`src/rtl/reg_mode_sequencer_pkg.sv`:
```
// Shared definitions for the mode-register sequencer.
// Holds the mode encodings, the FSM state type and the register's next-Y function.
package reg_mode_pkg;

  typedef enum logic [1:0] {
    MODE_HOLD = 2'b00,
    MODE_CPL  = 2'b01,
    MODE_SHR  = 2'b10,
    MODE_SHL  = 2'b11
  } mode_t;

  typedef enum logic {
    ST_IDLE = 1'b0,
    ST_RUN  = 1'b1
  } seq_state_t;

  // Behaviour of the 4-bit mode-select register for one clock edge.
  function automatic logic [3:0] next_y(input mode_t mode, input logic [3:0] d,
                                        input logic [3:0] y);
    logic [3:0] y_next;
    y_next = y;
    case (mode)
      MODE_HOLD: y_next = y;
      MODE_CPL:  y_next = ~y;
      MODE_SHR:  y_next = {d[3], y[3:1]};
      MODE_SHL:  y_next = {y[2:0], d[0]};
      default:   y_next = y;
    endcase
    return y_next;
  endfunction

endpackage

```
`src/rtl/reg_mode_sequencer_if.sv`:
```
// Command handshake bundle between the command source and the sequencer.
interface reg_mode_sequencer_if #(
  parameter int CNT_W = 4
);
  logic             cmd_valid;
  logic             cmd_ready;
  logic [1:0]       cmd_mode;
  logic [3:0]       cmd_data;
  logic [CNT_W-1:0] cmd_count;

  modport master (
    output cmd_valid, cmd_mode, cmd_data, cmd_count,
    input  cmd_ready
  );

  modport slave (
    input  cmd_valid, cmd_mode, cmd_data, cmd_count,
    output cmd_ready
  );
endinterface

```
`src/rtl/reg_mode_sequencer_cmd_fifo.sv`:
```
// Small synchronous FIFO holding queued commands; head is visible combinationally
// so the sequencer can pop and load in the same edge.
module cmd_fifo #(
  parameter int DEPTH = 4,
  parameter int WIDTH = 10
) (
  input  logic             CLK,
  input  logic             RESET,
  input  logic             push,
  input  logic [WIDTH-1:0] wr_data,
  input  logic             pop,
  output logic [WIDTH-1:0] rd_data,
  output logic             full,
  output logic             empty
);
  localparam int AW = $clog2(DEPTH);
  localparam logic [AW:0] FULL_CNT = (AW + 1)'(DEPTH);

  logic [WIDTH-1:0] mem [DEPTH];
  logic [AW-1:0]    wr_ptr_reg;
  logic [AW-1:0]    rd_ptr_reg;
  logic [AW:0]      count_reg;
  logic             do_push;
  logic             do_pop;

  assign full    = (count_reg == FULL_CNT);
  assign empty   = (count_reg == '0);
  assign do_push = push && !full;
  assign do_pop  = pop && !empty;
  assign rd_data = mem[rd_ptr_reg];

  always_ff @(posedge CLK) begin
    if (do_push) begin
      mem[wr_ptr_reg] <= wr_data;
    end
  end

  always_ff @(posedge CLK or posedge RESET) begin
    if (RESET) begin
      wr_ptr_reg <= '0;
      rd_ptr_reg <= '0;
      count_reg  <= '0;
    end else begin
      if (do_push) begin
        wr_ptr_reg <= wr_ptr_reg + 1'b1;
      end
      if (do_pop) begin
        rd_ptr_reg <= rd_ptr_reg + 1'b1;
      end
      case ({do_push, do_pop})
        2'b10:   count_reg <= count_reg + 1'b1;
        2'b01:   count_reg <= count_reg - 1'b1;
        default: count_reg <= count_reg;
      endcase
    end
  end

endmodule

```
`src/rtl/reg_mode_sequencer.sv`:
```
// Command-driven initiator for the 4-bit mode-select register.
// Define SEQ_CHECK_EN to build in the shadow model of Y and the sticky mismatch flag.
module reg_mode_sequencer
  import reg_mode_pkg::*;
#(
  parameter int DEPTH = 4,
  parameter int CNT_W = 4
) (
  input  logic                 CLK,
  input  logic                 RESET,
  reg_mode_sequencer_if.slave  cmd,
  output logic [1:0]           S,
  output logic [3:0]           D,
  input  logic [3:0]           Y,
  output logic                 busy,
  output logic                 done,
  output logic [3:0]           exp_y,
  output logic                 err
);
  localparam int FW = 6 + CNT_W;

  logic [FW-1:0]    head;
  logic             fifo_full;
  logic             fifo_empty;
  logic             pop;
  seq_state_t       state_reg;
  mode_t            mode_reg;
  logic [3:0]       data_reg;
  logic [CNT_W-1:0] rem_reg;
  logic             done_reg;

  assign cmd.cmd_ready = !fifo_full;

  // A new command is taken from IDLE, or on the final cycle of the running one.
  assign pop = !fifo_empty && ((state_reg == ST_IDLE) || (rem_reg == '0));

  cmd_fifo #(
    .DEPTH (DEPTH),
    .WIDTH (FW)
  ) u_cmd_fifo (
    .CLK     (CLK),
    .RESET   (RESET),
    .push    (cmd.cmd_valid),
    .wr_data ({cmd.cmd_mode, cmd.cmd_data, cmd.cmd_count}),
    .pop     (pop),
    .rd_data (head),
    .full    (fifo_full),
    .empty   (fifo_empty)
  );

  always_ff @(posedge CLK or posedge RESET) begin
    if (RESET) begin
      state_reg <= ST_IDLE;
      mode_reg  <= MODE_HOLD;
      data_reg  <= '0;
      rem_reg   <= '0;
      done_reg  <= 1'b0;
    end else begin
      done_reg <= 1'b0;
      case (state_reg)
        ST_IDLE: begin
          if (!fifo_empty) begin
            mode_reg  <= mode_t'(head[FW-1 -: 2]);
            data_reg  <= head[CNT_W +: 4];
            rem_reg   <= head[CNT_W-1:0];
            state_reg <= ST_RUN;
          end
        end
        ST_RUN: begin
          if (rem_reg != '0) begin
            rem_reg <= rem_reg - 1'b1;
          end else begin
            done_reg <= 1'b1;
            if (!fifo_empty) begin
              mode_reg <= mode_t'(head[FW-1 -: 2]);
              data_reg <= head[CNT_W +: 4];
              rem_reg  <= head[CNT_W-1:0];
            end else begin
              mode_reg  <= MODE_HOLD;
              data_reg  <= '0;
              state_reg <= ST_IDLE;
            end
          end
        end
        default: state_reg <= ST_IDLE;
      endcase
    end
  end

  assign S    = mode_reg;
  assign D    = data_reg;
  assign done = done_reg;
  assign busy = (state_reg == ST_RUN) || !fifo_empty;

`ifdef SEQ_CHECK_EN
  logic [3:0] exp_y_reg;
  logic       err_reg;

  // The model advances on the same edge as the real register, so Y and
  // exp_y_reg are compared before either moves.
  always_ff @(posedge CLK or posedge RESET) begin
    if (RESET) begin
      exp_y_reg <= '0;
      err_reg   <= 1'b0;
    end else begin
      exp_y_reg <= next_y(mode_reg, data_reg, exp_y_reg);
      if (Y != exp_y_reg) begin
        err_reg <= 1'b1;
      end
    end
  end

  assign exp_y = exp_y_reg;
  assign err   = err_reg;
`else
  logic unused_y;
  assign unused_y = ^Y;
  assign exp_y    = 4'b0000;
  assign err      = 1'b0;
`endif

endmodule

```
`src/flat_wrapper.sv`:
```
// flat-port wrapper written by rule: the top's interface ports become plain ports
module reg_mode_sequencer_flat import reg_mode_pkg::*;
#(
  parameter int DEPTH = 4,
  parameter int CNT_W = 4
)
  (CLK, RESET, S, D, Y, busy, done, exp_y, err, cmd_cmd_valid, cmd_cmd_mode, cmd_cmd_data, cmd_cmd_count, cmd_cmd_ready);
  reg_mode_sequencer_if #(.CNT_W(CNT_W)) cmd_i ();
  input  logic CLK;
  input  logic RESET;
  output logic [1:0] S;
  output logic [3:0] D;
  input  logic [3:0] Y;
  output logic busy;
  output logic done;
  output logic [3:0] exp_y;
  output logic err;
  input wire logic [$bits(cmd_i.cmd_valid)-1:0] cmd_cmd_valid;
  input wire logic [$bits(cmd_i.cmd_mode)-1:0] cmd_cmd_mode;
  input wire logic [$bits(cmd_i.cmd_data)-1:0] cmd_cmd_data;
  input wire logic [$bits(cmd_i.cmd_count)-1:0] cmd_cmd_count;
  output wire logic [$bits(cmd_i.cmd_ready)-1:0] cmd_cmd_ready;
  assign cmd_i.cmd_valid = cmd_cmd_valid;
  assign cmd_i.cmd_mode = cmd_cmd_mode;
  assign cmd_i.cmd_data = cmd_cmd_data;
  assign cmd_i.cmd_count = cmd_cmd_count;
  assign cmd_cmd_ready = cmd_i.cmd_ready;
  reg_mode_sequencer #(.DEPTH(DEPTH), .CNT_W(CNT_W)) u_core (.CLK(CLK), .RESET(RESET), .cmd(cmd_i), .S(S), .D(D), .Y(Y), .busy(busy), .done(done), .exp_y(exp_y), .err(err));
endmodule
```
`config.mk`:
```
export PLATFORM = asap7
export DESIGN_NAME = reg_mode_sequencer_flat
export DESIGN_NICKNAME = d
export VERILOG_FILES = /design/src/rtl/reg_mode_sequencer_pkg.sv /design/src/rtl/reg_mode_sequencer_if.sv /design/src/rtl/reg_mode_sequencer_cmd_fifo.sv /design/src/rtl/reg_mode_sequencer.sv /design/src/flat_wrapper.sv
export SDC_FILE = /design/constraint.sdc
export NUM_CORES = 1
export LEC_CHECK = 0
export BUFFER_PORTS_ARGS = -buffer_cell BUFx4_ASAP7_75t_R
export CAP_MARGIN = 5
export CORE_AREA = 0.8 0.8 10.3 10.5
export CORNER = WC
export DETAILED_ROUTE_END_ITERATION = 12
export DIE_AREA = 0 0 11.1 11.3
export HOLD_SLACK_MARGIN = 6.0
export PLACE_DENSITY = 0.73
export SYNTH_ARGS = -nofsm -noshare
export SYNTH_HDL_FRONTEND = slang
export SYNTH_HIERARCHICAL = 1
export SYNTH_MINIMUM_KEEP_SIZE = 0
export SYNTH_SLANG_ARGS = --single-unit
```
`constraint.sdc`:
```
# times in ps, capacitances in fF
create_clock -name CLK -period 450 [get_ports CLK]
set_input_delay 45 -clock CLK [delete_from_list [all_inputs] [get_ports CLK]]
set_output_delay 45 -clock CLK [all_outputs]
set_load 10 [all_outputs]
```
# Word level (Yosys, flattened, before mapping)
# Memory sizes are Yosys's and may differ from the RTL's.
# Cells that the tools add are included.
dict set report word_totals {
  out_inout_bits 14
  reg_bits 19
  elab_cells 51
  n_memories 1
  ram_bits 40
  inputBits 17
}
# memory depth width rd rd_ports_with_merged_regs wr line_no
set mem_list {}
lappend mem_list {u_core.u_cmd_fifo.mem 4 10 1 0 1 reg_mode_sequencer_cmd_fifo.sv:19} ;# logic [WIDTH-1:0] mem [DEPTH];
dict set report classes {
  n_reduce_logical 12
  bitwise 1
  addsub 5
  n_mux 19
  eq_ne 5
}
# operator n
set ops {}
lappend ops {{2-to-1 mux 4 bit} 5}
lappend ops {{case mux 4 bit (2 select lines)} 2}
lappend ops {{2-to-1 mux 1 bit} 6}
lappend ops {{2-to-1 mux 2 bit} 3}
lappend ops {{case mux 3 bit (2 select lines)} 1}
lappend ops {{adder 2 x 1 -> 2 bit, second input constant} 2}
lappend ops {{zero test 4 bit} 1}
lappend ops {{inequality test 2 bit, second input constant} 2}
lappend ops {{case mux 2 bit (2 select lines)} 1}
lappend ops {{nonzero test 4 bit} 1}
lappend ops {{subtractor 4 x 1 -> 4 bit, second input constant} 1}
lappend ops {{adder 3 x 1 -> 3 bit, second input constant} 1}
lappend ops {{== test 3 bit, second input constant} 1}
lappend ops {{logical AND 1 bit} 3}
lappend ops {{zero test 3 bit} 1}
lappend ops {{subtractor 3 x 1 -> 3 bit, second input constant} 1}
lappend ops {{== test 2 x 1 -> 1 bit, second input constant} 1}
lappend ops {{== test 2 bit, second input constant} 1}
lappend ops {{zero test 1 bit} 2}
lappend ops {{logical OR 1 bit} 2}
lappend ops {{case mux 1 bit (2 select lines)} 1}
lappend ops {{AND reduction 2 bit} 1}
lappend ops {{nonzero test 2 bit} 1}
lappend ops {{inverter 1 bit} 1}

# Logic depth before layout (Yosys ltp)
# Gate-level depths: netlist (run 1).
dict set report logic_depth {
  depth_word 6
  ltp_mapped 11
}

# Modules after synthesis
# Netlist (run 1), hierarchy kept.
# mod area_per_inst_um2 cells_per_inst n_inst seq_area_each_um2
set by_module_without_submodules {}
lappend by_module_without_submodules {cmd_fifo 33.490 258 1 14.318}
lappend by_module_without_submodules {reg_mode_sequencer 10.541 80 1 4.549}

# Worst setup path after synthesis (run 1)
# OpenSTA, ideal clock, no wires.
dict set report synth_timing {
  kind {register to register}
  from {register u_core.u_cmd_fifo.count_reg[1]}
  to {register u_core.u_cmd_fifo.count_reg[2]}
  synth_period_minus_slack_ps 457.3
  path_stages_with_launch 12
  setup_ps 11.2
  n_path_buf 4
  required_ps 438.8
  path_slack_ps -7.3
  arrival_ps 446.1
  cell_sequence {DFFASRHQNx1 -> BUFx6f -> AND3x1 -> BUFx3 -> BUFx12f -> INVx6 -> AND2x4 -> INVx2 -> NAND2x1 -> OR4x1 -> OA211x2 -> BUFx2}
}
dict set report synth_via {
  elab_chain_len 6
  elab_cells_between_ends 13
}
# item line_no
set synth_lines {}
lappend synth_lines {{start: declaration} reg_mode_sequencer_cmd_fifo.sv:22} ;# logic [AW:0] count_reg;
lappend synth_lines {{start signal: assignment} reg_mode_sequencer_cmd_fifo.sv:51} ;# 2'b10: count_reg <= count_reg + 1'b1;
lappend synth_lines {{start signal: assignment} reg_mode_sequencer_cmd_fifo.sv:52} ;# 2'b01: count_reg <= count_reg - 1'b1;
lappend synth_lines {{start signal: assignment} reg_mode_sequencer_cmd_fifo.sv:53} ;# default: count_reg <= count_reg;
lappend synth_lines {{zero test 3 bit (*)} reg_mode_sequencer_cmd_fifo.sv:27} ;# assign empty = (count_reg == '0);
lappend synth_lines {{named net u_core.fifo_empty} reg_mode_sequencer.sv:24} ;# logic fifo_empty;
lappend synth_lines {{zero test 1 bit (*)} reg_mode_sequencer.sv:35} ;# assign pop = !fifo_empty && ((state_reg == ST_IDLE) || (rem_reg == '0));
lappend synth_lines {{logical AND 1 bit (*)} reg_mode_sequencer.sv:35}
lappend synth_lines {{named net u_core.pop} reg_mode_sequencer.sv:25} ;# logic pop;
lappend synth_lines {{logical AND 1 bit (*)} reg_mode_sequencer_cmd_fifo.sv:29} ;# assign do_pop = pop && !empty;
lappend synth_lines {{== test 2 x 1 -> 1 bit / == test 2 bit (equally long branches)} reg_mode_sequencer_cmd_fifo.sv:50} ;# case ({do_push, do_pop})
lappend synth_lines {{case mux 3 bit (2 select lines) / nonzero test 2 bit (equally long branches)} n/a}
# Mark *: on every way through the listed nets, which the timed path passes. The rest lies on a longest branch.
# A chain may end at the register's enable or synchronous reset.

# Worst setup path after layout (run 1)
dict set report layout_timing {
  from {register u_core.u_cmd_fifo.count_reg[1]}
  to {output cmd_cmd_ready}
}
dict set report layout_via {
  elab_chain_len 2
}
# item line_no
set layout_lines {}
lappend layout_lines {{== test 3 bit} reg_mode_sequencer_cmd_fifo.sv:26} ;# assign full = (count_reg == FULL_CNT);
lappend layout_lines {{named net u_core.fifo_full} reg_mode_sequencer.sv:23} ;# logic fifo_full;
lappend layout_lines {{zero test 1 bit} reg_mode_sequencer.sv:32} ;# assign cmd.cmd_ready = !fifo_full;
lappend layout_lines {{end: declaration} flat_wrapper.sv:22} ;# output wire logic [$bits(cmd_i.cmd_ready)-1:0] cmd_cmd_ready;
# The timed path passes the listed nets, and every way through them passes these cells.

==> flow_summary.json, run 1 <==
{
  "clk_pin_slew_ps": 49,
  "status": "finished, final reports clean",
  "io_pins": 31,
  "port_buffers": 21,
  "cts_tree": "built",
  "antenna_cells": 0,
  "clk_latency_ps": 93,
  "multi_input_area_sq_um": 19.8,
  "synth-seq-cells": 59,
  "initial_core_util": 0.493,
  "layout.cells.non_filler": 458,
  "min_period_ps": 428,
  "slowest_stage": "DFFASRHQNx1",
  "die_x_um": 11.1,
  "cts_sinks": 59,
  "drt-initial-drc-count": 90,
  "grt_max_degree": 30,
  "cts_setup_buffers": 0,
  "hp-class": "in -> async",
  "worst-setup-path-type": "reg -> out",
  "synth_top_cell_area_share": 0.265,
  "cp-start-kind": "flop",
  "yosysMostFrequentCell": "NAND2x1",
  "wl_um": 700,
  "first_pass_iters": 4,
  "syn-instance-count": 338,
  "die_area_sq_um": 125,
  "arrival_ps": 383,
  "ys_warn_count": 34,
  "viasPerCell": 6.19,
  "dpl.hpwl_um": 490,
  "seq_power_share": 0.335,
  "seqCellArea_sq_um": 18.9,
  "seq_area_frac_synth": 0.428,
  "fillers": 482,
  "slew_headroom": 0.522,
  "final-setup-viol-count": 0,
  "hold_viol": 0,
  "drv_cap": 0,
  "grt_setup_unrepaired": "no",
  "r2r_end": "u_core/u_cmd_fifo/count_reg[1]$_DFFE_PP0P_",
  "critical-path-top-delay-family": "buffers and inverters",
  "slowest_delay_ps": 103,
  "tightest_slew_ps": 153,
  "crit_top_cell": "AND2x2",
  "clockBufferDepth": 2,
  "design_area_sq_um": 50.1,
  "coreArea_sq_um": 89.3,
  "synthesis.area_sq_um": 44.0,
  "placed_area_sq_um": 47.1,
  "antenna_left": 0,
  "place.gp.congestion": 0.532,
  "power_density_nw_per_um2": 15600,
  "p_sw_uw": 283,
  "preCtsSetupSlack_ps": 33.0,
  "worst_clock_skew_ps": 8.21,
  "ir_worst_vdd_mv": 4.57,
  "cp_num_buf_inv": 3,
  "rr_worst_depth": 7,
  "yosys.area.top_type": "DFFHQNx1",
  "synthTopCellsByArea": "DFFHQNx1, DFFASRHQNx1, NAND2x1",
  "die_h_um": 11.3,
  "syn_to_final_growth_pct": 13.8,
  "overflow": 0,
  "syn_area_per_cell_sq_um": 0.130,
  "grtUsageTotal": 0.0728,
  "maxSlewViolCount": 0,
  "clock-root-buffer": "BUFx2",
  "via_count": 2834,
  "crit_path_end_kind": "output port",
  "layout_setup_ws_ps": 21.6,
  "reg2reg_slack_ps": 25,
  "synthTopCellsByCount": "NAND2x1, INVx1, DFFHQNx1",
  "fmax_mhz": 2330,
  "drcViolationCount": 0,
  "synth_cell_types": 36,
  "cts-htree-levels": 3,
  "combPwrFrac": 0.524,
  "p_clk_frac": 0.142,
  "wire_per_inst_um": 1.53,
  "placed_cells": 430,
  "crit_required_ps": 405,
  "grt_pass1_wl_um": 1160,
  "nets": 400,
  "switching_share": 0.361,
  "cts_buffers": 9,
  "num_rows": 35,
  "largest_reg_flops": 40,
  "power_uw": 782,
  "tns_ps": 0,
  "min_period_over_period": 0.952,
  "synthArstFlopShare": 0.322,
  "intPower_uw": 499,
  "drive_gt1_frac": 0.381,
  "path_cells": "BUFx2 > AND2x2 > AND2x2 > INVx1 > BUFx4",
  "crit_cells": 5,
  "crit_fanout": 7,
  "regToRegStartpoint": "u_core/rem_reg[3]$_DFF_PP0_",
  "yosys_most_used_dff": "DFFHQNx1",
  "p_leak_uw": 0.523,
  "grt_pass1_vias": 2624
}
[cells by family (layout without fill, tap and decap cells)]
group | count (synthesis) | count (layout) | share of synthesized area
buffers and inverters | 79 | 108 | 0.121
XOR/XNOR | 5 | 5 | 0.0185
AND/OR/NAND/NOR | 95 | 95 | 0.199
AO/OA/AOI/OAI | 97 | 97 | 0.231
flip-flops | 59 | 59 | 0.428
other | 3 | 24 | 0.00298
[what timing repair did]
item,4_1_cts,5_1_grt
endpoints found under the setup margin,1,2
hold buffers,12,0
gates resized for setup,1,2
hold endpoints to repair,49,0
[layout by cell type, fill, tap and decap left out, types with 7 or more instances in the layout]
cell,count
BUFx2,32
OR3x1,7
BUFx4,21
OA211x2,17
NOR2x1,12
DFFHQNx1,40
INVx1,42
TIEHIx1,19
AO21x2,9
DFFASRHQNx1,19
AO21x1,24
OA21x2,34
AND3x1,13
NAND2x1,45
[area by class of cell]
class                   instances  share of cell area
multi-input cells             197               0.395
flip-flops and latches         59               0.376
repair buffers                 47              0.0829
inverters                      45              0.0416
clock buffers                  15              0.0407
well taps                      70              0.0407
tie cells                      24              0.0209
clock inverters                 1             0.00145
[metrics by stage]
stage / hold WS [ps] / util
detailed placement: 89.2 / 0.527
finish: 17.0 / 0.561
CTS: 16.1 / 0.561
global route: 9.76 / 0.561
floorplan: 39.5 / -
global placement: 88.3 / 0.527
[power groups by stage]
stage                     Clock (uW)  Combinational (uW)  Sequential (uW)
after floorplan                    0                 392              266
after global placement             0                 400              266
after detailed placement           0                 405              267
after CTS                        112                 409              262
after global routing             117                 428              266
final                            111                 410              262
[tightest hold or removal path: cells and delay by family]
family / cells / cell delay, ps
buffers and inverters: 3 / 123
[layer usage]
metal	routed length, um	share of wire	track usage	up-vias
M7	0	0	0	-
M4	38	0.054	0.0197	23
M1	-	-	-	1161
M6	0	0	0	0
M2	304	0.43	0.169	1547
M5	20	0.029	0.0285	0
M3	337	0.48	0.140	103
[how the worst max path moves through the flow]
stage	start	end	slack, ps
after detailed placement	u_core/rem_reg[3]$_DFF_PP0_	u_core/u_cmd_fifo/count_reg[1]$_DFFE_PP0P_	33
after global placement	u_core/rem_reg[3]$_DFF_PP0_	u_core/u_cmd_fifo/count_reg[1]$_DFFE_PP0P_	40
after global routing	u_core/u_cmd_fifo/count_reg[0]$_DFFE_PP0P_	cmd_cmd_ready	4
final	u_core/u_cmd_fifo/count_reg[1]$_DFFE_PP0P_	cmd_cmd_ready	22
after CTS	u_core/u_cmd_fifo/count_reg[2]$_DFFE_PP0P_	busy	12
after floorplan	u_core/u_cmd_fifo/count_reg[1]$_DFFE_PP0P_	u_core/u_cmd_fifo/count_reg[2]$_DFFE_PP0P_	0.8
Power figures use the tool's default switching activity.
==> inputs of run 2 (changes only) <==
CAP_MARGIN = 30   (was 5)
GPL_TIMING_DRIVEN = 0   (was unset)
==> run 2 against run 1 <==
  * Worst setup slack worse by 16 ps
  * Wire length is 15% higher
  * Count of clock-buffer cells in the layout stayed put
  * Highest routed layer unchanged
==> flow_summary.json, run 2 (same netlist as run 1, synthesis figures left out) <==
{
  "die_h_um": 11.3,
  "clock-root-buffer": "BUFx2",
  "via_count": 3048,
  "startpoint": "u_core/u_cmd_fifo/count_reg[1]$_DFFE_PP0P_",
  "hold_viol": 0,
  "drive_gt1_frac": 0.428,
  "cts-htree-levels": 3,
  "tightest_slew_ps": 154,
  "die_x_um": 11.1,
  "grt_max_degree": 13,
  "min_period_ps": 444,
  "coreArea_sq_um": 89.3,
  "antenna_left": 0,
  "slowest_stage": "DFFASRHQNx1",
  "worst_clock_skew_ps": 10.6,
  "p_leak_uw": 0.619,
  "viasPerCell": 6.21,
  "slowest_delay_ps": 97,
  "grtUsageTotal": 0.0844,
  "cp-start-kind": "flop",
  "final_cell_mix": "NAND2x1, BUFx2, INVx1",
  "grt_setup_unrepaired": "yes",
  "wire_per_inst_um": 1.64,
  "final-setup-viol-count": 0,
  "hp-class": "in -> async",
  "arrival_ps": 546,
  "critical-path-top-delay-family": "buffers and inverters",
  "crit_path_end_kind": "flop",
  "antenna_cells": 0,
  "place.gp.congestion": 0.532,
  "r2r_end": "u_core/u_cmd_fifo/count_reg[2]$_DFFE_PP0P_",
  "clk_pin_slew_ps": 54,
  "slew_headroom": 0.519,
  "utilization": 0.607,
  "ir_worst_vdd_mv": 5.18,
  "wl_um": 803,
  "reg2reg_slack_ps": 6,
  "nets": 433,
  "rr_worst_depth": 11,
  "crit_end": "u_core/u_cmd_fifo/count_reg[2]$_DFFE_PP0P_",
  "status": "finished, final reports clean",
  "grt_pass1_vias": 2767,
  "dpl.hpwl_um": 539,
  "layout_commonest_cell": "NAND2x1",
  "syn_to_final_growth_pct": 23.1,
  "clockBufferDepth": 2,
  "clk_latency_ps": 96,
  "crit_cells": 11,
  "cp_num_buf_inv": 6,
  "design_area_sq_um": 54.2,
  "largest_reg_flops": 40,
  "cts_tree": "built",
  "path_cells": "BUFx6f > AND3x1 > BUFx3 > BUFx12f > INVx8 > AND2x4 > INVx5 > NAND2x2 > OR4x1 > OA211x2 > BUFx2",
  "worst-setup-path-type": "reg -> reg",
  "initial_core_util": 0.493,
  "regToRegStartpoint": "u_core/u_cmd_fifo/count_reg[1]$_DFFE_PP0P_",
  "power_density_nw_per_um2": 16200,
  "maxSlewViolCount": 0,
  "fmax_mhz": 2250,
  "placed_area_sq_um": 49.1,
  "drcViolationCount": 0,
  "port_buffers": 20,
  "grt_pass1_wl_um": 1320,
  "first_pass_iters": 4,
  "overflow": 0,
  "crit_required_ps": 552,
  "min_period_over_period": 0.988,
  "drt-initial-drc-count": 84,
  "cts_buffers": 9,
  "die_area_sq_um": 125,
  "drv_cap": 0,
  "num_rows": 35,
  "cts_sinks": 59,
  "io_pins": 31,
  "crit_fanout": 8
}
run 2: area by class of cell:
cell class,count,area [sq um]
multi-input combinational,197,19.8
timing repair buffer,46,4.02
clock inverter,1,0.0729
sequential,59,18.9
inverter,45,2.14
fill,460,35.1
tap,70,2.04
tie,24,1.05
clock buffer,15,2.73
buffer,34,3.51
run 2: layer usage:
metal	up-vias	global-route usage	wire, um
M1	1227	-	-
M2	1637	0.199	328
M3	160	0.163	389
M4	24	0.0187	62
M5	0	0.0330	23
M6	0	0	0
M7	-	0	0
run 2: timing repair:
| item | 4_1_cts | 5_1_grt |
|---|---|---|
| setup buffers | 5 | 5 |
| pin swaps | 0 | 1 |
| gates cloned | 0 | 0 |
| hold buffers | 12 | 4 |
| setup endpoints to repair | 4 | 4 |
| endpoints found under the hold margin | 49 | 4 |
| gates resized for setup | 9 | 8 |
run 2: power by group:
group / switching (uW) / internal (uW)
Sequential: 37.6 / 225
Combinational: 217 / 255
Clock: 48.6 / 96.4
Total: 304 / 577
run 2: through the flow:
stage | TNS [ps] | worst slack, ps | hold WS [ps] | power, uW | std cells
3_5_place_dp | -32.4 | -21.5 | 90.1 | 714 | 449
3_3_place_gp | -27.7 | -16.8 | 90.4 | 709 | 449
6_report | 0 | 5.56 | 15.1 | 881 | 491
4_1_cts | -0.548 | -0.548 | 11.0 | 868 | 482
2_1_floorplan | 0 | 0.832 | 39.5 | 658 | 359
5_1_grt | -1.50 | -1.11 | 7.38 | 911 | 491
run 2: tightest hold or removal path, cell delays in order:
cell,delay (ps)
BUFx2,23
BUFx4,38
INVx1,64
run 2: how the worst min path moves through the flow:
stage	to	cells after the start	slack [ps]
after floorplan	u_core/u_cmd_fifo/count_reg[0]$_DFFE_PP0P_	1	40
after global placement	u_core/u_cmd_fifo/rd_ptr_reg[0]$_DFFE_PP0P_	2	90
after detailed placement	u_core/u_cmd_fifo/count_reg[2]$_DFFE_PP0P_	2	90
after CTS	u_core/u_cmd_fifo/mem[3][7]$_DFFE_PP_	3	11
after global routing	u_core/u_cmd_fifo/mem[2][4]$_DFFE_PP_	3	7
final	u_core/rem_reg[0]$_DFF_PP0_	3	15
==> inputs of run 3 (changes only) <==
CORE_AREA = 0.8 0.8 10.2 10.4   (was 0.8 0.8 10.3 10.5)
DIE_AREA = 0 0 11 11.2   (was 0 0 11.1 11.3)
PLACE_DENSITY = 0.72   (was 0.73)
SYNTH_HIERARCHICAL = unset   (was 1)
SYNTH_MINIMUM_KEEP_SIZE = unset   (was 0)
==> run 3 against run 2 <==
  * Count of clock-buffer cells in the layout down 2
  * Final cell count down 5.1%
  * Sequential share of layout area up 2.4 points
  * Sequential power about the same
  * Non-clock buffer count down 19
  * Global-route usage down 0.48 points
  * Area after synthesis down 3.0%
  * Largest power group unchanged
==> flow_summary.json, run 3 <==
{
  "seq_area_frac_synth": 0.442,
  "antenna_cells": 0,
  "worst-setup-path-type": "reg -> out",
  "wl_um": 751,
  "power_uw": 768,
  "wl_m2_um": 307,
  "synthesis.area_sq_um": 42.7,
  "cp-start-kind": "flop",
  "seq_power_share": 0.343,
  "rr_worst_depth": 5,
  "cts_tree": "built",
  "worst_clock_skew_ps": 8.53,
  "whs_ps": 12.8,
  "fmax_mhz": 2310,
  "die_area_sq_um": 123,
  "final_cell_mix": "AO21x1, INVx1, DFFHQNx1",
  "clk_latency_ps": 98,
  "viasPerCell": 6.25,
  "syn_area_per_cell_sq_um": 0.130,
  "die_x_um": 11,
  "synth_top_cell_area_share": 0.273,
  "grt_setup_unrepaired": "no",
  "layout.cells.non_filler": 466,
  "min_period_ps": 433,
  "ys_warn_count": 1,
  "dpl.hpwl_um": 555,
  "drcViolationCount": 0,
  "first_pass_iters": 4,
  "clockBufferDepth": 2,
  "layout_commonest_cell": "AO21x1",
  "grt_pass1_wl_um": 1240,
  "crit_required_ps": 405,
  "coreArea_sq_um": 88.3,
  "cts_buffers": 9,
  "final-setup-viol-count": 0,
  "grt_pass1_vias": 2693,
  "min_period_over_period": 0.961,
  "cts_sinks": 59,
  "crit_fanout": 8,
  "io_pins": 31,
  "regToRegStartpoint": "u_core.rem_reg[0]$_DFF_PP0_",
  "combPwrFrac": 0.508,
  "clock-root-buffer": "BUFx2",
  "grtUsageTotal": 0.0796,
  "ir_worst_vdd_mv": 4.61,
  "initial_core_util": 0.484,
  "grt_max_degree": 20,
  "wl_m4_um": 52,
  "clk_pin_slew_ps": 54,
  "hold_viol": 0,
  "wire_per_inst_um": 1.61,
  "intPower_uw": 483,
  "r2r_end": "u_core.u_cmd_fifo.count_reg[2]$_DFFE_PP0P_",
  "placed_cells": 440,
  "synth_cell_types": 29,
  "synthTopCellsByCount": "AO21x1, INVx1, DFFHQNx1",
  "cts-htree-levels": 3,
  "p_sw_uw": 285,
  "drt-initial-drc-count": 75,
  "fillers": 495,
  "switching_share": 0.370,
  "p_leak_uw": 0.545,
  "num_rows": 35,
  "yosysMostFrequentCell": "AO21x1",
  "p_clk_frac": 0.149,
  "syn_to_final_growth_pct": 18.8,
  "syn-instance-count": 328,
  "via_count": 2913,
  "synthArstFlopShare": 0.322,
  "synth-seq-cells": 59,
  "tightest_slew_ps": 252,
  "yosys_most_used_dff": "DFFHQNx1",
  "maxSlewViolCount": 0,
  "synthTopCellsByArea": "DFFHQNx1, DFFASRHQNx1, AO21x1",
  "crit_end": "cmd_cmd_ready",
  "crit_path_end_kind": "output port",
  "arrival_ps": 388,
  "wl_m3_um": 366,
  "die_h_um": 11.2,
  "startpoint": "u_core.u_cmd_fifo.count_reg[0]$_DFFE_PP0P_",
  "drive_gt1_frac": 0.331,
  "power_density_nw_per_um2": 15100,
  "port_buffers": 20,
  "overflow": 0,
  "yosys.area.top_type": "DFFHQNx1",
  "antenna_left": 0,
  "tns_ps": 0,
  "slew_headroom": 0.213,
  "hp-class": "in -> reg",
  "nets": 408,
  "status": "finished, final reports clean",
  "largest_reg_flops": 40,
  "drv_cap": 0,
  "reg2reg_slack_ps": 43,
  "place.gp.congestion": 0.530
}
## run 3: cell count changes after synthesis, sizes merged, moves of 9 or more
cell   previous run  this run
AO21             33        53
AND3             14        25
OA21             34         9
AOI21             1        23
NOR2             12         3
NAND2            48        27
## run 3: power by group through the flow
stage               combinational (uW)  sequential, uW  clock [uW]
finish                             390             263         114
global route                       409             267         119
CTS                                390             264         115
detailed placement                 387             269           0
global placement                   383             268           0
floorplan                          339             265           0
## run 3: per-layer routing
metal / vias up / track usage / share of wire
M1: 1188 / - / -
M2: 1565 / 0.183 / 0.41
M3: 129 / 0.157 / 0.49
M4: 23 / 0.0179 / 0.069
M5: 4 / 0.0318 / 0.027
M6: 4 / 0 / 0
M7: - / 0 / 0.0040
## run 3: cell type report
class | instances | area (sq um) | area share
Multi-Input combinational cell | 190 | 19.1 | 0.376
Sequential cell | 59 | 18.9 | 0.372
Timing Repair Buffer | 30 | 2.78 | 0.0549
Buffer | 31 | 2.76 | 0.0543
Tap cell | 70 | 2.04 | 0.0402
Inverter | 46 | 2.01 | 0.0397
Clock buffer | 13 | 1.91 | 0.0376
Tie cell | 24 | 1.05 | 0.0207
Clock inverter | 3 | 0.248 | 0.00489
## run 3: cells by family (layout without fill, tap and decap cells)
| family | after synthesis | after routing | share of synthesized area |
|---|---|---|---|
| AOI/OAI and AO/OA | 113 | 113 | 0.271 |
| xor gates and xnor gates | 5 | 5 | 0.0188 |
| buffers and inverters | 77 | 123 | 0.112 |
| DFF | 59 | 59 | 0.442 |
| other | 2 | 24 | 0.00205 |
| and+or+nand+nor | 72 | 72 | 0.155 |
## run 3: timing repair
item / 4_1_cts / 5_1_grt
resized for setup: 1 / 2
setup buffers: 0 / 0
hold buffers: 10 / 0
setup endpoints to repair: 1 / 1
endpoints found under the hold margin: 20 / 0
## run 3: worst min path at each step
| stage | end | start | depth (start not counted) |
|---|---|---|---|
| 3_5_place_dp | u_core.u_cmd_fifo.mem[3][4]$_DFFE_PP_ | u_core.u_cmd_fifo.mem[3][4]$_DFFE_PP_ | 2 |
| 5_1_grt | u_core.u_cmd_fifo.mem[0][5]$_DFFE_PP_ | cmd_cmd_data[1] | 3 |
| 4_1_cts | u_core.u_cmd_fifo.mem[1][6]$_DFFE_PP_ | cmd_cmd_data[2] | 3 |
| 6_report | u_core.u_cmd_fifo.mem[1][5]$_DFFE_PP_ | cmd_cmd_data[1] | 3 |
| 3_3_place_gp | u_core.u_cmd_fifo.mem[3][4]$_DFFE_PP_ | u_core.u_cmd_fifo.mem[3][4]$_DFFE_PP_ | 2 |
| 2_1_floorplan | u_core.u_cmd_fifo.mem[0][3]$_DFFE_PP_ | cmd_cmd_count[3] | 1 |
## run 3: worst max-delay path, cell delays in order (launching register included)
cell         delay (ps)
DFFASRHQNx1          98
BUFx4f               45
NAND2x2              34
OR2x2                36
BUFx2                26
BUFx4                50
## run 3: metrics by stage
stage                     area [sq um]  utilization  worst slack, ps
after floorplan                   43.7            -             71.0
after global placement            47.8        0.541             56.4
after detailed placement          47.8        0.541             53.9
after CTS                         50.7        0.574             4.53
after global routing              50.7        0.575             2.17
final                             50.7        0.575             17.4
